This run uses the IHP SG13G2 PDK with a modified .lib file. The gates' delay, capacitance and power values were changed, so the results differ from those of the original IHP SG13G2. The other PDK files (.lef, .gds, wire RC) are unchanged.

--- src/rtl/sc_mac_sequencer_pkg.sv ---
// Shared definitions for the stochastic-computing MAC blocks: FSM encoding,
// default precision and the width/window helpers derived from it.
package sc_mac_sequencer_pkg;

    localparam int SC_W_DEFAULT = 7;

    typedef enum logic [2:0] {
        SC_IDLE  = 3'd0,
        SC_CLEAR = 3'd1,
        SC_PRIME = 3'd2,
        SC_RUN   = 3'd3,
        SC_DONE  = 3'd4
    } sc_state_e;

    // Ones-count width: one window holds up to 2^W ones, N terms add clog2(N) bits.
    function automatic int sc_acc_width(input int w, input int n_terms);
        return w + 1 + $clog2(n_terms);
    endfunction

    function automatic int sc_win_len(input int w);
        return 1 << w;
    endfunction

    localparam int SC_WIN_LEN_DEFAULT = sc_win_len(SC_W_DEFAULT);

endpackage

--- src/rtl/sc_window_counter.sv ---
// Window framing counter: W+1 bits, synchronous clear and enable, and a flag
// on the enabled cycle that closes a 2^W-cycle window.
module sc_window_counter
    import sc_mac_sequencer_pkg::*;
#(
    parameter int W = SC_W_DEFAULT
) (
    input  logic clk_i,
    input  logic rst_ni,
    input  logic clr_i,
    input  logic en_i,
    output logic last_o
);

    localparam logic [W:0] WIN_LAST = (W+1)'(sc_win_len(W) - 1);

    logic [W:0] cnt_q;
    logic [W:0] cnt_d;

    // Next count: clear dominates enable.
    always_comb begin
        cnt_d = cnt_q;
        if (clr_i) begin
            cnt_d = {(W+1){1'b0}};
        end else if (en_i) begin
            cnt_d = cnt_q + (W+1)'(1);
        end else begin
            cnt_d = cnt_q;
        end
    end

    // Count register.
    always_ff @(posedge clk_i or negedge rst_ni) begin
        if (!rst_ni) begin
            cnt_q <= {(W+1){1'b0}};
        end else begin
            cnt_q <= cnt_d;
        end
    end

    assign last_o = en_i && (cnt_q == WIN_LAST);

endmodule

--- src/rtl/sc_mac_sequencer.sv ---
// Sequencer for the deterministic SC MAC: accepts operand pairs, clears and
// primes the stream generators, and counts product ones over N_TERMS windows.
module sc_mac_sequencer
    import sc_mac_sequencer_pkg::*;
#(
    parameter int W       = SC_W_DEFAULT,
    parameter int N_TERMS = 4,
    parameter int ACC_W   = sc_acc_width(W, N_TERMS)
) (
    input  logic             clk,
    input  logic             rst,
    input  logic             in_valid,
    output logic             in_ready,
    input  logic [W-1:0]     in_a,
    input  logic [W-1:0]     in_b,
    output logic [W-1:0]     sng_x,
    output logic [W-1:0]     sng_y,
    output logic             sng_rst,
    input  logic             prod_bit,
    output logic             out_valid,
    input  logic             out_ready,
    output logic [ACC_W-1:0] out_acc
);

    localparam logic [2:0] ST_IDLE  = SC_IDLE;
    localparam logic [2:0] ST_CLEAR = SC_CLEAR;
    localparam logic [2:0] ST_PRIME = SC_PRIME;
    localparam logic [2:0] ST_RUN   = SC_RUN;
    localparam logic [2:0] ST_DONE  = SC_DONE;

    localparam int TERM_W = (N_TERMS > 1) ? $clog2(N_TERMS) : 1;
    localparam logic [TERM_W-1:0] TERM_LAST = TERM_W'(N_TERMS - 1);

    logic [2:0]        state_q, state_d;
    logic [W-1:0]      sng_x_q, sng_x_d;
    logic [W-1:0]      sng_y_q, sng_y_d;
    logic [ACC_W-1:0]  acc_q, acc_d;
    logic [ACC_W-1:0]  out_acc_q, out_acc_d;
    logic [TERM_W-1:0] term_q, term_d;
    logic              in_ready_q;
    logic              sng_rst_q;
    logic              out_valid_q;

    logic              accept_s;
    logic              win_clr_s;
    logic              win_en_s;
    logic              win_last_s;

    assign accept_s = in_valid && in_ready_q && (state_q == ST_IDLE);

    sc_window_counter #(
        .W (W)
    ) u_win (
        .clk_i  (clk),
        .rst_ni (rst),
        .clr_i  (win_clr_s),
        .en_i   (win_en_s),
        .last_o (win_last_s)
    );

    // Sequencing FSM, operand capture and ones accumulation.
    always_comb begin
        state_d   = state_q;
        sng_x_d   = sng_x_q;
        sng_y_d   = sng_y_q;
        acc_d     = acc_q;
        out_acc_d = out_acc_q;
        term_d    = term_q;
        win_clr_s = 1'b0;
        win_en_s  = 1'b0;
        case (state_q)
            ST_IDLE: begin
                if (accept_s) begin
                    sng_x_d = in_a;
                    sng_y_d = in_b;
                    if (term_q == {TERM_W{1'b0}}) begin
                        acc_d = {ACC_W{1'b0}};
                    end else begin
                        acc_d = acc_q;
                    end
                    state_d = ST_CLEAR;
                end else begin
                    state_d = ST_IDLE;
                end
            end
            ST_CLEAR: begin
                state_d = ST_PRIME;
            end
            ST_PRIME: begin
                // The SNGs emit their counter-0 bit at the end of this cycle.
                win_clr_s = 1'b1;
                state_d   = ST_RUN;
            end
            ST_RUN: begin
                win_en_s = 1'b1;
                acc_d    = acc_q + ACC_W'(prod_bit);
                if (win_last_s) begin
                    if (term_q == TERM_LAST) begin
                        out_acc_d = acc_d;
                        state_d   = ST_DONE;
                    end else begin
                        term_d  = term_q + TERM_W'(1);
                        state_d = ST_IDLE;
                    end
                end else begin
                    state_d = ST_RUN;
                end
            end
            ST_DONE: begin
                if (out_ready) begin
                    term_d  = {TERM_W{1'b0}};
                    state_d = ST_IDLE;
                end else begin
                    state_d = ST_DONE;
                end
            end
            default: begin
                state_d = ST_IDLE;
            end
        endcase
    end

    // State, datapath and registered handshake/control outputs.
    always_ff @(posedge clk or negedge rst) begin
        if (!rst) begin
            state_q     <= ST_IDLE;
            sng_x_q     <= {W{1'b0}};
            sng_y_q     <= {W{1'b0}};
            acc_q       <= {ACC_W{1'b0}};
            out_acc_q   <= {ACC_W{1'b0}};
            term_q      <= {TERM_W{1'b0}};
            in_ready_q  <= 1'b0;
            sng_rst_q   <= 1'b0;
            out_valid_q <= 1'b0;
        end else begin
            state_q     <= state_d;
            sng_x_q     <= sng_x_d;
            sng_y_q     <= sng_y_d;
            acc_q       <= acc_d;
            out_acc_q   <= out_acc_d;
            term_q      <= term_d;
            in_ready_q  <= (state_d == ST_IDLE);
            sng_rst_q   <= (state_d != ST_CLEAR);
            out_valid_q <= (state_d == ST_DONE);
        end
    end

    assign in_ready  = in_ready_q;
    assign sng_x     = sng_x_q;
    assign sng_y     = sng_y_q;
    assign sng_rst   = sng_rst_q;
    assign out_valid = out_valid_q;
    assign out_acc   = out_acc_q;

endmodule

--- config.mk ---
export PLATFORM = ihp-sg13g2
export DESIGN_NAME = sc_mac_sequencer
export DESIGN_NICKNAME = d
export VERILOG_FILES = /design/src/rtl/sc_mac_sequencer_pkg.sv /design/src/rtl/sc_window_counter.sv /design/src/rtl/sc_mac_sequencer.sv
export SDC_FILE = /design/constraint.sdc
export NUM_CORES = 1
export LEC_CHECK = 0
export ABC_AREA = 1
export BUFFER_PORTS_ARGS = -buffer_cell sg13g2_buf_2
export CORE_ASPECT_RATIO = 0.8
export CORE_MARGIN = 20
export CORE_UTILIZATION = 35
export CTS_CLUSTER_SIZE = 5
export DETAILED_ROUTE_END_ITERATION = 16
export LIB_FILES = /design/modified/sg13g2_stdcell_typ_1p20V_25C.lib
export SLEW_MARGIN = 0
export SYNTH_ARGS = -nofsm -noshare
export SYNTH_HDL_FRONTEND = slang
export SYNTH_SLANG_ARGS = --single-unit
export TNS_END_PERCENT = 10
--- constraint.sdc ---
create_clock -name clk -period 2.6 [get_ports clk]
set_input_delay 0.13 -clock clk [delete_from_list [all_inputs] [get_ports clk]]
set_output_delay 0.13 -clock clk [all_outputs]
set_load 0.005 [all_outputs]
--- ihp-sg13g2_excerpts/config.mk ---
# Some lines of ihp-sg13g2/config.mk
# A value set with ?= is a default, which the design's own settings replace.
export DONT_USE_CELLS += \
sg13g2_lgcp_1 \
sg13g2_sighold \
sg13g2_slgcp_1 \
sg13g2_dfrbp_2
export IO_PLACER_V ?= Metal2
export IO_PLACER_H ?= Metal3
export CORE_MARGIN ?= 17.5
export PLACE_DENSITY ?= 0.65
export MIN_ROUTING_LAYER    ?= Metal2
export MAX_ROUTING_LAYER    ?= Metal5
--- ihp-sg13g2_excerpts/tech.lef ---
# Some lines of ihp-sg13g2/lef/sg13g2_tech.lef
LAYER Metal2
  TYPE ROUTING ;
  DIRECTION VERTICAL ;
  PITCH 0.48 ;
  WIDTH 0.20 ;
END Metal2
LAYER Metal3
  TYPE ROUTING ;
  DIRECTION HORIZONTAL ;
  PITCH 0.42 ;
  WIDTH 0.20 ;
END Metal3
LAYER Metal4
  TYPE ROUTING ;
  DIRECTION VERTICAL ;
  PITCH 0.48 ;
  WIDTH 0.20 ;
END Metal4
LAYER Metal5
  TYPE ROUTING ;
  DIRECTION HORIZONTAL ;
  PITCH 0.42 ;
  WIDTH 0.20 ;
END Metal5
# Some lines of ihp-sg13g2/lef/sg13g2_stdcell.lef
SITE CoreSite
  CLASS CORE ;
  SIZE 0.48 BY 3.78 ;
END CoreSite
--- ihp-sg13g2_excerpts/setRC.tcl ---
# Some lines of ihp-sg13g2/setRC.tcl
# Resistance in kohm and capacitance in pF, per um of wire. Final timing uses extracted values instead.
set_layer_rc -layer Metal2 -resistance 2.53519E-03 -capacitance 1.69121E-04
set_layer_rc -layer Metal3 -resistance 1.54329E-03 -capacitance 1.82832E-04
set_layer_rc -layer Metal4 -resistance 6.31424E-04 -capacitance 1.66454E-04
set_layer_rc -layer Metal5 -resistance 6.84051E-04 -capacitance 8.57431E-05
set_wire_rc -signal -resistance 2.07259E-03 -capacitance 1.73072E-04
set_wire_rc -clock -resistance 2.48603E-03 -capacitance 1.44812E-04
--- ihp-sg13g2_excerpts/modified/cells.lib ---
/* modified .lib: these are not the original PDK's values */
/* Excerpt of the modified library that the flow read. Cells: for some kinds of gate, the type with
   the most total area after synthesis of the first run. Some cells of the worst setup path after
   layout of the first run are included. Delay tables are given for some arcs of that path, cut to
   the rows and columns near its slews and loads. Of an arc's conditions, only those that set its
   delay on the path are kept. The other tables are samples, cut to their first index points.
   Everything else is left out. */
/* /design/modified/sg13g2_stdcell_typ_1p20V_25C.lib (modified) */
library (sg13g2_stdcell_typ_1p20V_25C) {
  delay_model : table_lookup;
  capacitive_load_unit (1,pf);
  leakage_power_unit : "1pW";
  time_unit : "1ns";
  voltage_unit : "1V";
  nom_voltage : 1.2;
  power_lut_template (POWER_7x7ds1) {
    variable_1 : input_transition_time;
    variable_2 : total_output_net_capacitance;
  }
  lu_table_template (TIMING_DELAY_7x7ds1) {
    variable_1 : input_net_transition;
    variable_2 : total_output_net_capacitance;
  }
  power_lut_template (passive_POWER_7x1ds1) {
    variable_1 : input_transition_time;
  }
  cell (sg13g2_a21oi_1) {
    area : 9.072;
    cell_leakage_power : 56.0937;
    pin (Y) {
      direction : "output";
      function : "!((A1*A2)+B1)";
      max_capacitance : 0.3;
      timing () {
        related_pin : "A1";
        timing_sense : negative_unate;
        timing_type : combinational;
        cell_rise (TIMING_DELAY_7x7ds1) {
          index_1 ("0.0186, 0.0966, 0.174");
          index_2 ("0.001, 0.0234");
          values ( \
            "0.055354, 0.21087", \
            "0.0857244, 0.249171", \
            "0.102349, 0.281373" \
          );
        }
      }
    }
    pin (A1) {
      direction : "input";
      capacitance : 0.00256183;
    }
    pin (A2) {
      direction : "input";
      capacitance : 0.00259207;
    }
    pin (B1) {
      direction : "input";
      capacitance : 0.00244655;
    }
  }
  cell (sg13g2_and3_1) {
    area : 12.7008;
    cell_leakage_power : 68.9311;
    pin (X) {
      direction : "output";
      function : "(A*B*C)";
      max_capacitance : 0.3;
      timing () {
        related_pin : "A";
        timing_sense : positive_unate;
        timing_type : combinational;
        cell_rise (TIMING_DELAY_7x7ds1) {
          index_1 ("0.0186, 0.0966, 0.174");
          index_2 ("0.001, 0.0234, 0.039");
          values ( \
            "0.0934964, 0.172128, 0.21785", \
            "0.126568, 0.205731, 0.251752", \
            "0.150643, 0.231402, 0.277446" \
          );
        }
      }
    }
    pin (A) {
      direction : "input";
      capacitance : 0.00240893;
    }
    pin (B) {
      direction : "input";
      capacitance : 0.00238869;
    }
    pin (C) {
      direction : "input";
      capacitance : 0.00239636;
    }
  }
  cell (sg13g2_buf_1) {
    area : 7.2576;
    pin (X) {
      direction : "output";
      function : "A";
      max_capacitance : 0.3;
      timing () {
        related_pin : "A";
        timing_sense : positive_unate;
        timing_type : combinational;
        cell_rise (TIMING_DELAY_7x7ds1) {
          index_1 ("0.0966, 0.174");
          index_2 ("0.0234, 0.039, 0.0648");
          values ( \
            "0.155197, 0.20059, 0.275278", \
            "0.17761, 0.222917, 0.29773" \
          );
        }
      }
    }
    pin (A) {
      direction : "input";
      capacitance : 0.00271607;
    }
  }
  cell (sg13g2_buf_8) {
    area : 23.5872;
    cell_leakage_power : 380.98;
    pin (X) {
      direction : "output";
      function : "A";
      max_capacitance : 2.4;
    }
    pin (A) {
      direction : "input";
      capacitance : 0.0102789;
    }
  }
  cell (sg13g2_dfrbpq_1) {
    area : 48.9888;
    cell_leakage_power : 204.206;
    pin (Q) {
      direction : "output";
      function : "IQ";
      max_capacitance : 0.3;
      timing () {
        related_pin : "CLK";
        timing_sense : non_unate;
        timing_type : rising_edge;
        cell_rise (TIMING_DELAY_7x7ds1) {
          index_1 ("0.0186, 0.0966");
          index_2 ("0.001, 0.0234");
          values ( \
            "0.231342, 0.327903", \
            "0.286947, 0.384359" \
          );
        }
      }
    }
    pin (CLK) {
      direction : "input";
      capacitance : 0.0034898;
      internal_power () {
        rise_power (passive_POWER_7x1ds1) {
          index_1 ("0.0186, 0.0966");
          values ( \
            "0.0124829, 0.0120464" \
          );
        }
      }
    }
    pin (D) {
      direction : "input";
      capacitance : 0.00178872;
    }
    pin (RESET_B) {
      direction : "input";
      capacitance : 0.00640919;
    }
    ff (IQ,IQN) {
      clear : "RESET_B'";
      clocked_on : "CLK";
      next_state : "D";
    }
  }
  cell (sg13g2_inv_1) {
    area : 5.4432;
    cell_leakage_power : 22.0511;
    pin (Y) {
      direction : "output";
      function : "!(A)";
      max_capacitance : 0.3;
    }
    pin (A) {
      direction : "input";
      capacitance : 0.00249468;
    }
  }
  cell (sg13g2_inv_2) {
    area : 7.2576;
    pin (Y) {
      direction : "output";
      function : "!(A)";
      max_capacitance : 0.6;
      timing () {
        related_pin : "A";
        timing_sense : negative_unate;
        timing_type : combinational;
        cell_fall (TIMING_DELAY_7x7ds1) {
          index_1 ("0.0966, 0.174, 0.3294");
          index_2 ("0.001, 0.0468");
          values ( \
            "0.0674097, 0.230981", \
            "0.0846355, 0.297844", \
            "0.106248, 0.397696" \
          );
        }
      }
    }
    pin (A) {
      direction : "input";
      capacitance : 0.00493715;
    }
  }
  cell (sg13g2_mux2_1) {
    area : 18.144;
    cell_leakage_power : 135.486;
    pin (X) {
      direction : "output";
      function : "(!S*A0)+(S*A1)";
      max_capacitance : 0.3;
      timing () {
        related_pin : "A0";
        timing_sense : positive_unate;
        timing_type : combinational;
        cell_rise (TIMING_DELAY_7x7ds1) {
          index_1 ("0.0186, 0.0966");
          index_2 ("0.001, 0.0234, 0.039");
          values ( \
            "0.0855388, 0.162, 0.210062", \
            "0.12399, 0.200812, 0.248977" \
          );
        }
      }
      internal_power () {
        related_pin : "S";
        rise_power (POWER_7x7ds1) {
          index_1 ("0.0186, 0.0966");
          index_2 ("0.001, 0.0234");
          values ( \
            "0.00916754, 0.00955194", \
            "0.00907528, 0.0094402" \
          );
        }
      }
    }
    pin (A0) {
      direction : "input";
      capacitance : 0.00236347;
    }
    pin (A1) {
      direction : "input";
      capacitance : 0.00245192;
    }
    pin (S) {
      direction : "input";
      capacitance : 0.00429276;
    }
  }
  cell (sg13g2_nand2_1) {
    area : 7.2576;
    cell_leakage_power : 34.1232;
    pin (Y) {
      direction : "output";
      function : "!(A*B)";
      max_capacitance : 0.3;
      internal_power () {
        related_pin : "B";
        rise_power (POWER_7x7ds1) {
          index_1 ("0.0186, 0.0966, 0.174");
          index_2 ("0.001, 0.0234, 0.039");
          values ( \
            "0.0020716, 0.00222829, 0.00220208", \
            "0.00190959, 0.00208372, 0.00208924", \
            "0.00203314, 0.00201823, 0.00205764" \
          );
        }
      }
    }
    pin (A) {
      direction : "input";
      capacitance : 0.00282821;
    }
    pin (B) {
      direction : "input";
      capacitance : 0.00291856;
    }
  }
  cell (sg13g2_nand2_2) {
    area : 10.8864;
    pin (Y) {
      direction : "output";
      function : "!(A*B)";
      max_capacitance : 0.6;
      timing () {
        related_pin : "A";
        timing_sense : negative_unate;
        timing_type : combinational;
        cell_fall (TIMING_DELAY_7x7ds1) {
          index_1 ("0.0966, 0.174, 0.3294");
          index_2 ("0.001, 0.0468, 0.078");
          values ( \
            "0.0637501, 0.222549, 0.31072", \
            "0.0792018, 0.269654, 0.363234", \
            "0.0999995, 0.343766, 0.453162" \
          );
        }
      }
    }
    pin (A) {
      direction : "input";
      capacitance : 0.00547979;
    }
    pin (B) {
      direction : "input";
      capacitance : 0.00559887;
    }
  }
  cell (sg13g2_nor2_1) {
    area : 7.2576;
    cell_leakage_power : 56.388;
    pin (Y) {
      direction : "output";
      function : "!(A+B)";
      max_capacitance : 0.3;
    }
    pin (A) {
      direction : "input";
      capacitance : 0.00261498;
    }
    pin (B) {
      direction : "input";
      capacitance : 0.00251039;
    }
  }
  cell (sg13g2_nor2b_2) {
    area : 12.7008;
    pin (Y) {
      direction : "output";
      function : "!(A+!B_N)";
      max_capacitance : 0.6;
      timing () {
        related_pin : "A";
        timing_sense : negative_unate;
        timing_type : combinational;
        cell_rise (TIMING_DELAY_7x7ds1) {
          index_1 ("0.0186, 0.0966, 0.174");
          index_2 ("0.001, 0.0468");
          values ( \
            "0.0577572, 0.313806", \
            "0.096454, 0.380217", \
            "0.116002, 0.443345" \
          );
        }
      }
    }
    pin (A) {
      direction : "input";
      capacitance : 0.00487762;
    }
    pin (B_N) {
      direction : "input";
      capacitance : 0.0023052;
    }
  }
  cell (sg13g2_o21ai_1) {
    area : 9.072;
    cell_leakage_power : 72.1848;
    pin (Y) {
      direction : "output";
      function : "!((A1+A2)*B1)";
      max_capacitance : 0.3;
      timing () {
        related_pin : "B1";
        timing_sense : negative_unate;
        timing_type : combinational;
        when : "(!A1 * A2)";
        cell_fall (TIMING_DELAY_7x7ds1) {
          index_1 ("0.0186, 0.0966");
          index_2 ("0.001, 0.0234");
          values ( \
            "0.0314485, 0.129184", \
            "0.0528583, 0.169852" \
          );
        }
      }
    }
    pin (A1) {
      direction : "input";
      capacitance : 0.00367499;
    }
    pin (A2) {
      direction : "input";
      capacitance : 0.00364125;
    }
    pin (B1) {
      direction : "input";
      capacitance : 0.0034985;
    }
  }
  cell (sg13g2_xnor2_1) {
    area : 14.5152;
    cell_leakage_power : 136.337;
    pin (Y) {
      direction : "output";
      function : "!(A^B)";
      max_capacitance : 0.3;
      timing () {
        related_pin : "A";
        timing_sense : non_unate;
        timing_type : combinational;
        cell_rise (TIMING_DELAY_7x7ds1) {
          index_1 ("0.0186, 0.0966, 0.174");
          index_2 ("0.001, 0.0234");
          values ( \
            "0.0919294, 0.315041", \
            "0.138475, 0.369405", \
            "0.16739, 0.41636" \
          );
        }
      }
    }
    pin (A) {
      direction : "input";
      capacitance : 0.00657749;
    }
    pin (B) {
      direction : "input";
      capacitance : 0.00595332;
    }
  }
}
(results with the modified .lib)
# ---- Yosys cells after proc, flatten, opt, wreduce, memory -nomap -nowiden
# Index checks and enable logic that the tools add are counted.
# W data, S select, Z words.
dict set report word_totals {
  word_cells 55
  output_inout_bits 27
  register_bits 50
}
dict set report op_classes {
  n_reduce_logical 13
  muxes 16
  n_eq_ne 13
  addsub 3
}
# operator n
set op_table {}
lappend op_table {{$mux W10} 2}
lappend op_table {{$pmux W10 S2} 1}
lappend op_table {{$mux W8} 2}
lappend op_table {{$pmux W3 S5} 1}
lappend op_table {{$add A10 B1 Y10} 1}
lappend op_table {{$mux W3} 3}
lappend op_table {{$add A8 B1 Y8 const B} 1}
lappend op_table {{$eq A8 B7 Y1 const B} 1}
lappend op_table {{$eq A3 B2 Y1 const B} 2}
lappend op_table {{$eq A3 B3 Y1 const B} 2}
lappend op_table {{$logic_not A3 Y1} 2}
lappend op_table {{$mux W2} 3}
lappend op_table {{$ne A2 B2 Y1 const B} 3}
lappend op_table {{$reduce_and A3 Y1} 2}
lappend op_table {{$reduce_bool A2 Y1} 3}
lappend op_table {{$ne A2 B1 Y1 const B} 2}
lappend op_table {{$pmux W2 S2} 1}
lappend op_table {{$reduce_and A4 Y1} 1}
lappend op_table {{$eq A3 B1 Y1 const B} 1}
lappend op_table {{$logic_and A1 B1 Y1} 3}
lappend op_table {{$mux W1} 3}
lappend op_table {{$ne A3 B1 Y1 const B} 1}
lappend op_table {{$add A2 B1 Y2 const B} 1}
lappend op_table {{$eq A2 B2 Y1 const B} 1}
lappend op_table {{2 further kinds} 2}

# ---- Longest topological paths before layout
# Gate-level depths: netlist of the first run.
dict set report logic_depth {
  word_depth 6
  ltp_mapped 9
  depth_no_buf 9
}

# ---- Hierarchy
# Synthesis of the first run repeated with hierarchy kept, for this count alone.
dict set report unflattened {
  hier_cells 196
  area_unflattened_um2 3899.1
}
# mod cells_per_inst seq_area_each_um2 area_each_um2 n_inst
set modules_own_cells {}
lappend modules_own_cells {sc_mac_sequencer 160 2008.5 3264.1 1}
lappend modules_own_cells {sc_window_counter 36 391.9 635.0 1}

# ---- Worst setup path after synthesis of the first run
# Ideal clock, no wire load.
dict set report synth_path {
  kind {reg2reg}
  startpoint {register u_win.cnt_q[1]}
  endpoint {register out_acc_q[0] (netlist: out_acc[0])}
  setup_ps 184
  period_less_slack_ps 1875
  path_buffers 1
  required_time_ps 2416
  stages_incl_launch_ff 9
  slack_ps 725
  t_arrival_ps 1691
  cell_sequence {dfrbpq_1 > nand3_1 > nor2b_2 > nand2_2 > nor2b_2 > nand3_1 > nor2_2 > buf_8 > mux2_1}
}
dict set report synth_via {
  elab_chain_len 3
}
# item line
set synth_rtl {}
lappend synth_rtl {{start, declared} sc_window_counter.sv:17} ;# logic [W:0] cnt_q;
lappend synth_rtl {{start signal, assigned} sc_window_counter.sv:35} ;# cnt_q <= {(W+1){1'b0}};
lappend synth_rtl {{start signal, assigned} sc_window_counter.sv:37} ;# cnt_q <= cnt_d;
lappend synth_rtl {{$eq A8 B7 Y1} sc_window_counter.sv:41} ;# assign last_o = en_i && (cnt_q == WIN_LAST);
lappend synth_rtl {{$logic_and A1 B1 Y1} sc_window_counter.sv:41}
lappend synth_rtl {{$reduce_and A3 Y1 (no line)} -}
lappend synth_rtl {{end signal, assigned} sc_mac_sequencer.sv:130} ;# out_acc_q <= {ACC_W{1'b0}};
lappend synth_rtl {{end signal, assigned} sc_mac_sequencer.sv:140} ;# out_acc_q <= out_acc_d;
lappend synth_rtl {{end, declared} sc_mac_sequencer.sv:38} ;# logic [ACC_W-1:0] out_acc_q, out_acc_d;
# Every way passes these cells.
# A chain may end at the register's enable or synchronous reset.

# ---- Worst setup path in the final report of the first run
dict set report layout_path {
  startpoint {register u_win.cnt_q[1]}
  endpoint {register out_acc_q[6] (netlist: out_acc[6])}
}
# Same word-level chain as after synthesis.

# ---- Use of the excerpt's cells after synthesis of the first run
# cell_type n area_um2
set synth_cell_usage {}
lappend synth_cell_usage {dfrbpq_1 49 2400.5}
lappend synth_cell_usage {mux2_1 20 362.9}
lappend synth_cell_usage {nand2_1 28 203.2}
lappend synth_cell_usage {o21ai_1 20 181.4}
lappend synth_cell_usage {inv_1 25 136.1}
lappend synth_cell_usage {nor2_1 17 123.4}
lappend synth_cell_usage {a21oi_1 13 117.9}
lappend synth_cell_usage {xnor2_1 5 72.6}
lappend synth_cell_usage {nand2_2 5 54.4}
lappend synth_cell_usage {and3_1 2 25.4}
lappend synth_cell_usage {nor2b_2 2 25.4}
lappend synth_cell_usage {buf_8 1 23.6}
lappend synth_cell_usage {buf_1 2 14.5}
lappend synth_cell_usage {inv_2 2 14.5}
lappend synth_cell_usage {{other types (10)} 21 221.3}
lappend synth_cell_usage {{all cells} 212 3977.1}

# ---- Slew, load and delay along the final worst setup path of the first run
# With extracted wires. A load is pins plus wire; the timer also models wire resistance, so a delay can differ from the table's value at that load.
dict set report layout_path_start {
  kind {reg2reg}
  launch_clock_arrival_ns 0.2526
}
# cell_type pins edges input_wire_delay_ns input_slew_ns fanout output_load_pF cell_delay_ns out_arrival_ns
set layout_arcs {}
lappend layout_arcs {dfrbpq_1 CLK->Q rise->rise 0.0000 0.0527 4 0.0152 0.3172 0.5698}
lappend layout_arcs {nand3_1 B->Y rise->fall 0.0001 0.1038 3 0.0123 0.2021 0.7719}
lappend layout_arcs {nor2b_2 A->Y fall->rise 0.0001 0.1660 4 0.0163 0.2220 0.9941}
lappend layout_arcs {nand2_2 A->Y rise->fall 0.0001 0.1926 2 0.0092 0.1168 1.1111}
lappend layout_arcs {nor2b_2 A->Y fall->rise 0.0001 0.0855 4 0.0146 0.1738 1.2849}
lappend layout_arcs {nand3_1 A->Y rise->fall 0.0001 0.1585 4 0.0204 0.2924 1.5774}
lappend layout_arcs {nor2_2 B->Y fall->rise 0.0002 0.2660 2 0.0079 0.2003 1.7778}
lappend layout_arcs {buf_1 A->X rise->rise 0.0001 0.1637 7 0.0405 0.2239 2.0018}
lappend layout_arcs {inv_2 A->Y rise->fall 0.0003 0.1771 3 0.0134 0.1430 2.1451}
lappend layout_arcs {nand2_1 A->Y fall->rise 0.0001 0.1006 1 0.0054 0.0803 2.2255}
lappend layout_arcs {o21ai_1 B1->Y rise->fall 0.0001 0.0611 1 0.0024 0.0497 2.2753}
dict set report layout_capture {
  t_arrival_ns 2.2753
  required_time_ns 2.6852
  slack_ns 0.4099
}

(results with the modified .lib)
==> results of run 1 <==
==> cell families after synthesis <==
logic type / Yosys count
simple gates: 72
flops: 49
compound gates: 35
buf+inv: 30
mux: 20
xor+xnor: 6
==> cells in the final DEF, fill, tap and decap left out <==
cell type  netlist  final
and3_1           2      2
nor2_2           3      3
buf_2            0     52
inv_1           25     25
buf_1            2     13
buf_4            0      9
o21ai_1         20     20
dfrbpq_1        49     49
nand3_1          3      3
nor3_1           1      1
nand2b_1         3      3
nor2b_2          2      2
and4_1           1      1
nand4_1          4      4
nor2b_1          3      3
a21oi_1         13     13
nand2_1         28     28
inv_2            2      2
xor2_1           1      1
nor2_1          17     17
nand2_2          5      5
mux2_1          20     20
xnor2_1          5      5
a22oi_1          1      1
a21oi_2          1      1
==> per-layer routing <==
metal   up-vias  GRT usage [%]  wire length, um
Metal5        -              0                0
Metal4        0              0               75
Metal3       23           8.00             3200
Metal2      669           9.84             3420
Metal1      877              -                -
==> registers in the layout, indices dropped and copies added, names as in the netlist <==
signal and cells:
sng_x 7, out_acc 10, sng_rst 1, in_ready 1, sng_y 7, state_q 2
acc_q 10, term_q 2, u_win.cnt_q 8, out_valid 1
==> power by group through the flow <==
stage	sequential (W)	clock, W	combinational, W
floorplan	0.00124	0	0.0000808
global placement	0.00124	0	0.000112
detailed placement	0.00125	0	0.000117
CTS	0.00123	0.000343	0.000118
global route	0.00123	0.000366	0.000135
finish	0.00123	0.000331	0.000118
==> through the flow <==
step / util (%) / hold WS (ns)
2_1_floorplan: - / 0.274
3_3_place_gp: 41.3 / 0.360
3_5_place_dp: 41.3 / 0.360
4_1_cts: 43.1 / 0.0699
5_1_grt: 43.1 / 0.0607
6_report: 43.1 / 0.0891
==> worst reg2reg max path, delay by kind of cell, from the launching register on <==
kind / cells / stage delay [ns]
AND/OR/NAND/NOR: 7 / 1.28
buffers and inverters: 2 / 0.36
AO/OA/AOI/OAI: 1 / 0.05
flip-flops: 1 / 0.32
==> worst max-delay path by stage <==
stage / cells after the start / endpoint / slack (ns) / startpoint
floorplan: 8 / out_acc[0] / 0.72 / u_win.cnt_q[1]
global placement: 10 / out_acc[6] / 0.56 / u_win.cnt_q[1]
detailed placement: 10 / out_acc[6] / 0.40 / u_win.cnt_q[1]
CTS: 10 / out_acc[6] / 0.40 / u_win.cnt_q[1]
global route: 10 / out_acc[6] / 0.08 / u_win.cnt_q[1]
finish: 10 / out_acc[6] / 0.41 / u_win.cnt_q[1]
==> area by class of cell <==
class                           instances  area share [%]
Sequential cell                        49            51.8
Multi-Input combinational cell        133            29.9
Timing Repair Buffer                   58            10.8
Clock buffer                           16            4.19
Inverter                               27            3.25
==> summary.txt, run 1 <==
Yosys
  • Yosys warning total: 1
  • Syn Area/Cell: roughly 19 um2
  • XOR/XNOR Fraction of Synth Area: under 10%
  • Simple-Gate Fraction of Synth Area: between 15 and 20%
  • Main combinational cell family by area after synthesis: simple AND/OR/NAND/NOR gates
  • Top FF cell, synth: dfrbpq_1
  • Cell variety after synth: 24
  • Synthesized flop and latch total: between 40 and 50
  • Mapped Nets: approximately 230
  • Synthesized netlist cell count: around 210
  • Synth top area cells: dfrbpq_1 (60%), mux2_1 (9.1%), nand2_1 (5.1%), o21ai_1 (4.6%), inv_1 (3.4%)
  • Count leader, synth: dfrbpq_1
  • Synth top area share: between 60 and 70%
  • Sequential share of the synthesized area: 60.4%
  • Compound-Gate Fraction of Synth Area: 8.17%
  • Yosys top cell by area: dfrbpq_1
  • Cell area after synthesis: around 0.0040 mm2
  • Mux contribution to synthesized area: roughly 9.1%
  • Most frequent cells after synthesis: dfrbpq_1 (49), nand2_1 (28), inv_1 (25)

Finish
  • Antenna fix cells: 0
  • FF/Latch Area: 0.00240 mm2
  • Final instance area: 0.00464 mm2
  • Area growth from synthesis to layout: 16.6%
  • Fin cells: between 200 and 300
  • Multi-input logic area: between 0.001 and 0.0015 mm2
  • Net count reported at finish: 297
  • Filler instances: 667
  • Layout cell share with drive strength beyond 1: 26.1%

CTS
  • Skew-Pair Late Insertion Delay: approximately 0.26 ns
  • CTS Buffer Depth: 2
  • Clock-pin slew on the worst setup and hold paths: ~0.06 ns
  • Htree depth: 3
  • Clk sinks: 49
  • TritonCTS clock tree: done
  • Setup Fix Bufs, Post-CTS: 0
  • CTS buffer count: 9
  • CTS resizes: 0
  • CTS root buf: buf_4
  • Hold buffer count at cts: 0

Detailed routing
  • Vias per cell: around 5.5
  • First drt pass iteration count: 4
  • 1st-iter DRT viols: between 40 and 50
  • Wire length per cell: 23.6 um
  • DR vias: roughly 1600
  • Post-route ant nets: 0
  • DRC: 0
  • Final WL: roughly 6.7 mm

STA
  • Clock skew: approximately 0.0058 ns
  • Final setup viols: 0
  • Minimum clock period: roughly 2.2 ns
  • Max Freq: between 0.4 and 0.5 GHz
  • Rel. slew slack: roughly 87%
  • Slew @ Worst Pin: 0.332 ns
  • Worst Slack Setup Final: just over 0.4 ns
  • Unrepaired setup endpoints after global routing: no
  • Max-fanout violation count: 0
  • Final TNS setup: 0 ns
  • Slew Limit Fails: 0
  • Hold Fails Final Rpt: 0
  • Tcrit/Tclk final: a little over four fifths

Global route
  • Initial antenna violation count: 0
  • GRT Util Overall: ~4.4%
  • Vias in the first global route: 1685
  • Largest net degree at the start of global routing: 9
  • First-pass GRT wire length: about 10 mm
  • Remaining global-route overflow: 0

Worst setup path
  • Crit path DAT: 2.28 ns
  • Crit Path Class: reg2reg
  • CP Launch Type: register
  • CP max stage delay: about 0.32 ns
  • Reg-to-Reg Start: u_win.cnt_q[1]
  • CP cell instances: nand3_1, nor2b_2, nand2_2, nor2b_2, nand3_1, nor2_2, buf_1, inv_2, nand2_1, o21ai_1
  • Reg2reg end: out_acc[6]
  • Critical path's top delay family: simple AND/OR/NAND/NOR gates
  • Buffers and inverters on the worst path: 2
  • Crit end category: register
  • CP required: 2.69 ns
  • Slowest CP cell: dfrbpq_1
  • Crit-path max FO: 7
  • Worst Reg-to-Reg Cells: 10
  • FF-to-FF setup slack: between 0.4 and 0.5 ns

Die
  • Starting density of the core: 37.0%
  • Die area: roughly 0.022 mm2
  • Well Taps: 0
  • Ports: 46
  • Core ar.: ~0.011 mm2
  • Row count: 24
  • Die H: between 100 and 150 um
  • Die width: around 160 um

Place
  • Routability cong.: roughly 0.52
  • Place WS: 0.400 ns
  • Placed cell count: 267
  • Detailed Place HPWL: about 5.2 mm
  • Placed instance area: approximately 0.0044 mm2
  • # port buffers: 45

Power
  • Int Pwr: 0.00138 W
  • Sequential fraction of design power: 73.2%
  • Final Power: between 0.0015 and 0.002 W
  • Leak pwr: ~270 nW
  • Psw: about 0.0003 W
  • P per Cell Area: between 300 and 400 mW/mm2
  • Worst ir drop on vdd: 3.12 mV
  • Clock power share: between 10% and 20%
  • Logic pwr share: about 7%
  • Sw frac: between 10% and 20%

Min path
  • Worst hold path type: in2reg
  • Hold endpoint: sng_y[2]
  • Worst Hold Depth: 2
  • Hold path start: in_b[2]

Run
  • Max cap viols: 0

Outcome
  • Outcome: finished clean
No activity file was read; power rests on OpenSTA's default activity.
==> inputs of run 2 (changes only) <==
==> constraint.sdc (replaced) <==
create_clock -name clk -period 2.21 [get_ports clk]
set_input_delay 0.1105 -clock clk [delete_from_list [all_inputs] [get_ports clk]]
set_output_delay 0.1105 -clock clk [all_outputs]
set_load 0.005 [all_outputs]
(results with the modified .lib)
==> run 2 against run 1 <==
Against the previous run:
- hold slack lost 0.018 ns
- worst setup slack lost 0.20 ns
- cell area grew 1.4%
- final cell count grew 2.5%
- clock power grew 19%
- fmax grew 9.5%
- critical path type unchanged
- critical endpoint is now out_acc[2]
==> summary.txt, run 2 (same netlist as run 1, synthesis figures left out) <==
Place
  • Routability cong.: 0.520 (about the same)
  • Detailed Place HPWL: 5.40 mm (+3.6%)
  • Place WS: 0.197 ns (-0.204 ns)
  • # port buffers: 45 (unchanged)
  • Placed cell count: 272 (+1.9%)

STA
  • Final TNS setup: 0 ns (unchanged)
  • Max Freq: 0.500 GHz (+9.5%)
  • Clock skew: 0.00834 ns (+0.00253 ns)
  • Tcrit/Tclk final: 90.5% (+6.3 points)
  • Worst Slack Setup Final: 0.209 ns (-0.201 ns)
  • Hold Fails Final Rpt: 0 (unchanged)
  • Minimum clock period: 2.00 ns (-0.189 ns)
  • Unrepaired setup endpoints after global routing: no
  • Slew @ Worst Pin: 0.312 ns (-0.0204 ns)
  • Final setup viols: 0 (unchanged)
  • Min Hold Slack: 0.0713 ns (-0.0178 ns)
  • Max-fanout violation count: 0 (unchanged)
  • Slew Limit Fails: 0 (unchanged)
  • Rel. slew slack: 87.6% (+0.81 points)

Worst setup path
  • Crit-path max FO: 8 (+1)
  • CP required: 2.29 ns (-0.40 ns)
  • Buffers and inverters on the worst path: 2 (unchanged)
  • Crit path DAT: 2.09 ns (-0.19 ns)
  • Crit end category: register
  • CP cell instances: nand3_1, nor2b_2, nand2_2, nor2b_2, nand3_1, nor2_2, buf_4, buf_2, mux2_1
  • CP Launch Type: register
  • Critical path's top delay family: simple AND/OR/NAND/NOR gates
  • CP max stage delay: 0.31 ns (about the same)
  • Crit Path Class: reg2reg
  • Slowest CP cell: dfrbpq_1

Power
  • Psw: 0.000348 W (+18%)
  • Leak pwr: 270 nW (+0.46%)
  • Worst ir drop on vdd: 4.53 mV (+45%)
  • Logic pwr share: 7.1% (about the same)
  • Sequential fraction of design power: 73.1% (about the same)
  • Clock power share: 19.9% (+0.2 points)
  • Int Pwr: 0.00163 W (+18%)
  • Sw frac: 17.6% (+0.036 points)
  • P per Cell Area: 421 mW/mm2 (+16%)

Finish
  • Area growth from synthesis to layout: 18.2%
  • Commonest non-fill, non-tap cell in the layout: buf_2
  • Filler instances: 645 (-3.3%)
  • Commonest non-fill, non-tap cells in the layout: buf_2 (54), dfrbpq_1 (48), nand2_1 (28), inv_1 (25)
  • Layout cell share with drive strength beyond 1: 26.9% (+0.75 points)
  • Fin cells: 290 (+2.5%)
  • Antenna fix cells: 0 (unchanged)
  • Net count reported at finish: 304 (+2.4%)

Die
  • Die area: 0.0215 mm2 (unchanged)
  • Die H: 135 um (unchanged)
  • Ports: 46 (unchanged)
  • Well Taps: 0 (unchanged)
  • Starting density of the core: 37.0% (unchanged)
  • Row count: 24 (unchanged)
  • Core ar.: 0.0108 mm2 (unchanged)
  • Die width: 159 um (unchanged)

Detailed routing
  • 1st-iter DRT viols: 70 (+59%)
  • DR vias: 1589 (+1.3%)
  • Top layer in use: Metal4
  • First drt pass iteration count: 4 (unchanged)
  • Metal2 wire length: 3.61 mm (+5.5%)
  • Metal4 WL: 23 um (-69%)
  • Final WL: 6.89 mm (+2.9%)
  • Wire length per cell: 23.8 um (+0.46%)
  • Metal3 wire length: 3.26 mm (+1.9%)
  • Post-route ant nets: 0 (unchanged)
  • DRC: 0 (unchanged)
  • Vias per cell: 5.48 (-1.2%)

Global route
  • Largest net degree at the start of global routing: 9 (unchanged)
  • Initial antenna violation count: 0 (unchanged)
  • First-pass GRT wire length: 10.8 mm (+3.2%)
  • Remaining global-route overflow: 0 (unchanged)
  • Vias in the first global route: 1695 (+0.59%)
  • GRT Util Overall: 4.54% (+0.13 points)

CTS
  • Clock-pin slew on the worst setup and hold paths: 0.06 ns (about the same)
  • CTS Buffer Depth: 2 (unchanged)
  • Skew-Pair Late Insertion Delay: 0.26 ns (about the same)
  • CTS root buf: buf_4
  • Clk sinks: 49 (unchanged)
  • CTS buffer count: 9 (unchanged)
  • TritonCTS clock tree: done
  • Htree depth: 3 (unchanged)

Run
  • Max cap viols: 0 (unchanged)

Min path
  • Worst hold path type: in2reg

Outcome
  • Outcome: finished clean
run 2: path summary, 6_finish.rpt:
path,slack (ns),start,cells after the start,endpoint
worst max-delay path,0.21,u_win.cnt_q[2],9,out_acc[2]
worst min-delay path,0.07,in_a[1],2,sng_x[1]
worst max register to register,0.21,u_win.cnt_q[2],9,out_acc[2]
worst min register to register,0.44,out_acc[6],2,out_acc[6]
max in group asynchronous,1.32,rst,3,acc_q[3]
min in group asynchronous,0.17,rst,1,state_q[0]
run 2: power groups by stage:
stage	logic [W]	registers [W]	clock network (W)
after CTS	0.000140	0.00144	0.000406
after floorplan	0.0000950	0.00145	0
after detailed placement	0.000139	0.00146	0
after global routing	0.000159	0.00145	0.000438
after global placement	0.000138	0.00146	0
final	0.000139	0.00144	0.000393
run 2: per-stage QoR:
| step | total power [W] | cell area [um2] | util [%] |
|---|---|---|---|
| floorplan | 0.00155 | 3980 | - |
| global placement | 0.00160 | 4480 | 41.7 |
| detailed placement | 0.00160 | 4480 | 41.7 |
| CTS | 0.00199 | 4680 | 43.5 |
| global route | 0.00205 | 4700 | 43.7 |
| finish | 0.00198 | 4700 | 43.7 |
run 2: final cells by class:
| class | instances | area [um2] | share of cell area, % |
|---|---|---|---|
| Timing Repair Buffer | 65 | 564 | 12.0 |
| Clock buffer | 16 | 194 | 4.13 |
| Inverter | 27 | 151 | 3.20 |
| Sequential cell | 49 | 2400 | 51.1 |
| Multi-Input combinational cell | 133 | 1390 | 29.5 |
run 2: worst register-to-register path: cells and delay by family, from the launching register on:
family / cells / stage delay [ns]
DFF: 1 / 0.31
and+or+nand+nor: 6 / 1.03
muxes: 1 / 0.19
buffers and inverters: 2 / 0.30
run 2: timing repair:
| item | CTS | global route |
|---|---|---|
| hold buffers | 0 | 0 |
| endpoints found under the setup margin | 0 | 7 |
| gates resized for setup | 0 | 2 |
| setup buffers | 0 | 2 |
run 2: routing by layer:
layer,up-vias,track usage [%]
Metal1,886,-
Metal2,693,10.7
Metal3,10,7.81
Metal4,0,0
Metal5,-,0
==> inputs of run 3 (changes only) <==
--- a/config.mk
+++ b/config.mk
@@ -12,6 +12,8 @@
 export CORE_UTILIZATION = 35
 export CTS_CLUSTER_SIZE = 5
 export DETAILED_ROUTE_END_ITERATION = 16
+export GPL_ROUTABILITY_DRIVEN = 0
+export HOLD_SLACK_MARGIN = 0.08
 export LIB_FILES = /design/modified/sg13g2_stdcell_typ_1p20V_25C.lib
 export SLEW_MARGIN = 0
 export SYNTH_ARGS = -nofsm -noshare
==> constraint.sdc (replaced) <==
create_clock -name clk -period 1.85 [get_ports clk]
set_input_delay 0.0925 -clock clk [delete_from_list [all_inputs] [get_ports clk]]
set_output_delay 0.0925 -clock clk [all_outputs]
set_load 0.005 [all_outputs]
(results with the modified .lib)
==> run 3 against run 2 <==
Against the previous run:
- combinational power up 47%
- worst setup slack worse by 0.18 ns
- die area unchanged
- sequential share of layout area down 3.6 points
- clock power up 19%
- global-route usage up 0.16 points
- final cell count up 11%
- critical endpoint is now out_acc[8]
- via count up 9.4%
- fmax up 9.7%
- critical path type unchanged
==> summary.txt, run 3 (same netlist as run 1, synthesis figures left out) <==
Outcome
  • Outcome: finished clean

Detailed routing
  • Vias per cell: 5.42 (-1.1%)
  • 1st-iter DRT viols: 54 (-23%)
  • DR vias: 1739 (+9.4%)
  • Post-route ant nets: 0 (unchanged)
  • Wire length per cell: 22.3 um (-6.1%)
  • Metal2 wire length: 3.71 mm (+2.9%)
  • Final WL: 7.16 mm (+3.9%)
  • DRC: 0 (unchanged)
  • First drt pass iteration count: 4 (unchanged)
  • Metal3 wire length: 3.39 mm (+3.9%)
  • Metal4 WL: 60 um (+160%)

Finish
  • Final instance area: 0.00506 mm2 (+7.8%)
  • Final Util: 47.1% (+3.4 points)
  • Area growth from synthesis to layout: 27.3%
  • Antenna fix cells: 0 (unchanged)
  • Commonest non-fill, non-tap cell in the layout: buf_2
  • Net count reported at finish: 335 (+10%)
  • Layout cell share with drive strength beyond 1: 24.9% (-2.0 points)
  • Commonest non-fill, non-tap cells in the layout: buf_2 (54), dfrbpq_1 (47), buf_1 (33), nand2_1 (28), inv_1 (25)

Worst setup path
  • Reg-to-Reg Start: u_win.cnt_q[0]
  • CP cell instances: nand3_1, nor2b_2, nand2_2, nor2b_2, nand3_1, nor2_2, buf_4, buf_1, nor2_2, a21oi_2
  • Critical path's top delay family: simple AND/OR/NAND/NOR gates
  • Reg2reg end: out_acc[8]
  • Crit. Startpoint: u_win.cnt_q[0]
  • Buffers and inverters on the worst path: 2 (unchanged)
  • Worst Reg-to-Reg Cells: 10 (+1)
  • CP required: 1.93 ns (-0.36 ns)
  • CP Launch Type: register
  • CP max stage delay: 0.29 ns (-0.02 ns)
  • Crit-path max FO: 7 (-1)
  • Crit path DAT: 1.90 ns (-0.19 ns)
  • End point of the critical path: out_acc[8]
  • FF-to-FF setup slack: 0.03 ns (-0.18 ns)
  • Slowest CP cell: dfrbpq_2
  • Crit Path Class: reg2reg
  • Number of cells on the critical path: 10 (+1)
  • Crit end category: register

Power
  • Sw frac: 17.6% (+0.040 points)
  • Logic pwr share: 8.6% (+1.5 points)
  • Psw: 0.000421 W (+21%)
  • Clock power share: 19.5% (-0.4 points)
  • Leak pwr: 253 nW (-6.4%)
  • Sequential fraction of design power: 71.9% (-1.2 points)
  • Worst ir drop on vdd: 5.60 mV (+24%)
  • P per Cell Area: 472 mW/mm2 (+12%)
  • Int Pwr: 0.00197 W (+21%)

Die
  • Core ar.: 0.0108 mm2 (unchanged)
  • Die width: 159 um (unchanged)
  • Die area: 0.0215 mm2 (unchanged)
  • Ports: 46 (unchanged)
  • Die H: 135 um (unchanged)
  • Well Taps: 0 (unchanged)
  • Row count: 24 (unchanged)
  • Starting density of the core: 37.0% (unchanged)

CTS
  • TritonCTS clock tree: done
  • Htree depth: 3 (unchanged)
  • Clock-pin slew on the worst setup and hold paths: 0.06 ns (about the same)
  • CTS Buffer Depth: 2 (unchanged)
  • CTS buffer count: 9 (unchanged)
  • Skew-Pair Late Insertion Delay: 0.26 ns (about the same)
  • Clk sinks: 49 (unchanged)
  • CTS root buf: buf_4

STA
  • Slew @ Worst Pin: 0.285 ns (-0.0263 ns)
  • Final setup viols: 0 (unchanged)
  • Tcrit/Tclk final: 98.6% (+8.1 points)
  • Unrepaired setup endpoints after global routing: yes
  • Max-fanout violation count: 0 (unchanged)
  • Hold Fails Final Rpt: 0 (unchanged)
  • Minimum clock period: 1.82 ns (-0.176 ns)
  • Slew Limit Fails: 0 (unchanged)
  • Rel. slew slack: 88.6% (+1.1 points)
  • Worst Slack Setup Final: 0.0251 ns (-0.184 ns)
  • Max Freq: 0.548 GHz (+9.7%)
  • Clock skew: 0.00529 ns (-0.00305 ns)

Global route
  • First-pass GRT wire length: 11.3 mm (+4.4%)
  • Remaining global-route overflow: 0 (unchanged)
  • Initial antenna violation count: 0 (unchanged)
  • Vias in the first global route: 1841 (+8.6%)
  • GRT Util Overall: 4.70% (+0.16 points)
  • Largest net degree at the start of global routing: 9 (unchanged)

Place
  • Detailed Place HPWL: 5.45 mm (+0.93%)
  • Place WS: -0.0610 ns (-0.258 ns)
  • # port buffers: 45 (unchanged)
  • Placed instance area: 0.00456 mm2 (+1.7%)

Min path
  • Worst hold path type: in2async

Run
  • Max cap viols: 0 (unchanged)
==> run 3: cell count changes in the layout (fill, tap and decap cells not counted), sizes merged <==
| cell | before | now |
|---|---|---|
| dlygate4sd3 | 0 | 14 |
| buf | 81 | 98 |
==> run 3: layout make-up <==
type / count / area (um2)
Multi-Input combinational cell: 133 / 1390
Fill cell: 650 / 5690
Inverter: 27 / 154
Sequential cell: 49 / 2400
Timing Repair Buffer: 96 / 924
Clock buffer: 16 / 194
==> run 3: worst min-delay path by stage <==
stage          cells past startpoint     from        endpoint
2_1_floorplan                      0      rst        acc_q[0]
3_3_place_gp                       2  in_a[5]        sng_x[5]
3_5_place_dp                       2  in_b[5]        sng_y[5]
4_1_cts                            1      rst       term_q[1]
5_1_grt                            1      rst       term_q[1]
6_report                           1      rst  u_win.cnt_q[2]
==> run 3: what timing repair did <==
action | CTS | global route
endpoints found under the hold margin | 14 | 0
setup buffers | 1 | 8
hold buffers | 14 | 0
pin swaps | 3 | 3
endpoints found under the setup margin | 13 | 18
resized for setup | 2 | 3
==> run 3: per-layer routing <==
| metal | GRT usage [%] | part of all wire, % | vias up |
|---|---|---|---|
| Metal3 | 8.40 | 47 | 15 |
| Metal4 | 0 | 0.84 | 0 |
| Metal2 | 10.7 | 52 | 772 |
| Metal1 | - | - | 952 |
| Metal5 | 0 | 0 | - |
==> run 3: stage by stage <==
step | instances | power, W | hold WS [ns] | setup TNS [ns]
after global routing | 321 | 0.00248 | 0.146 | -1.53
after floorplan | 212 | 0.00185 | 0.236 | -0.130
final | 321 | 0.00239 | 0.163 | 0
after global placement | 282 | 0.00192 | 0.321 | 0
after CTS | 313 | 0.00241 | 0.155 | 0
after detailed placement | 282 | 0.00193 | 0.323 | -0.320
==> run 3: power by group through the flow <==
stage | clock network [W] | logic (W) | registers, W
finish | 0.000466 | 0.000204 | 0.00172
global route | 0.000521 | 0.000236 | 0.00172
CTS | 0.000483 | 0.000206 | 0.00172
detailed placement | 0 | 0.000190 | 0.00174
global placement | 0 | 0.000182 | 0.00174
floorplan | 0 | 0.000113 | 0.00174
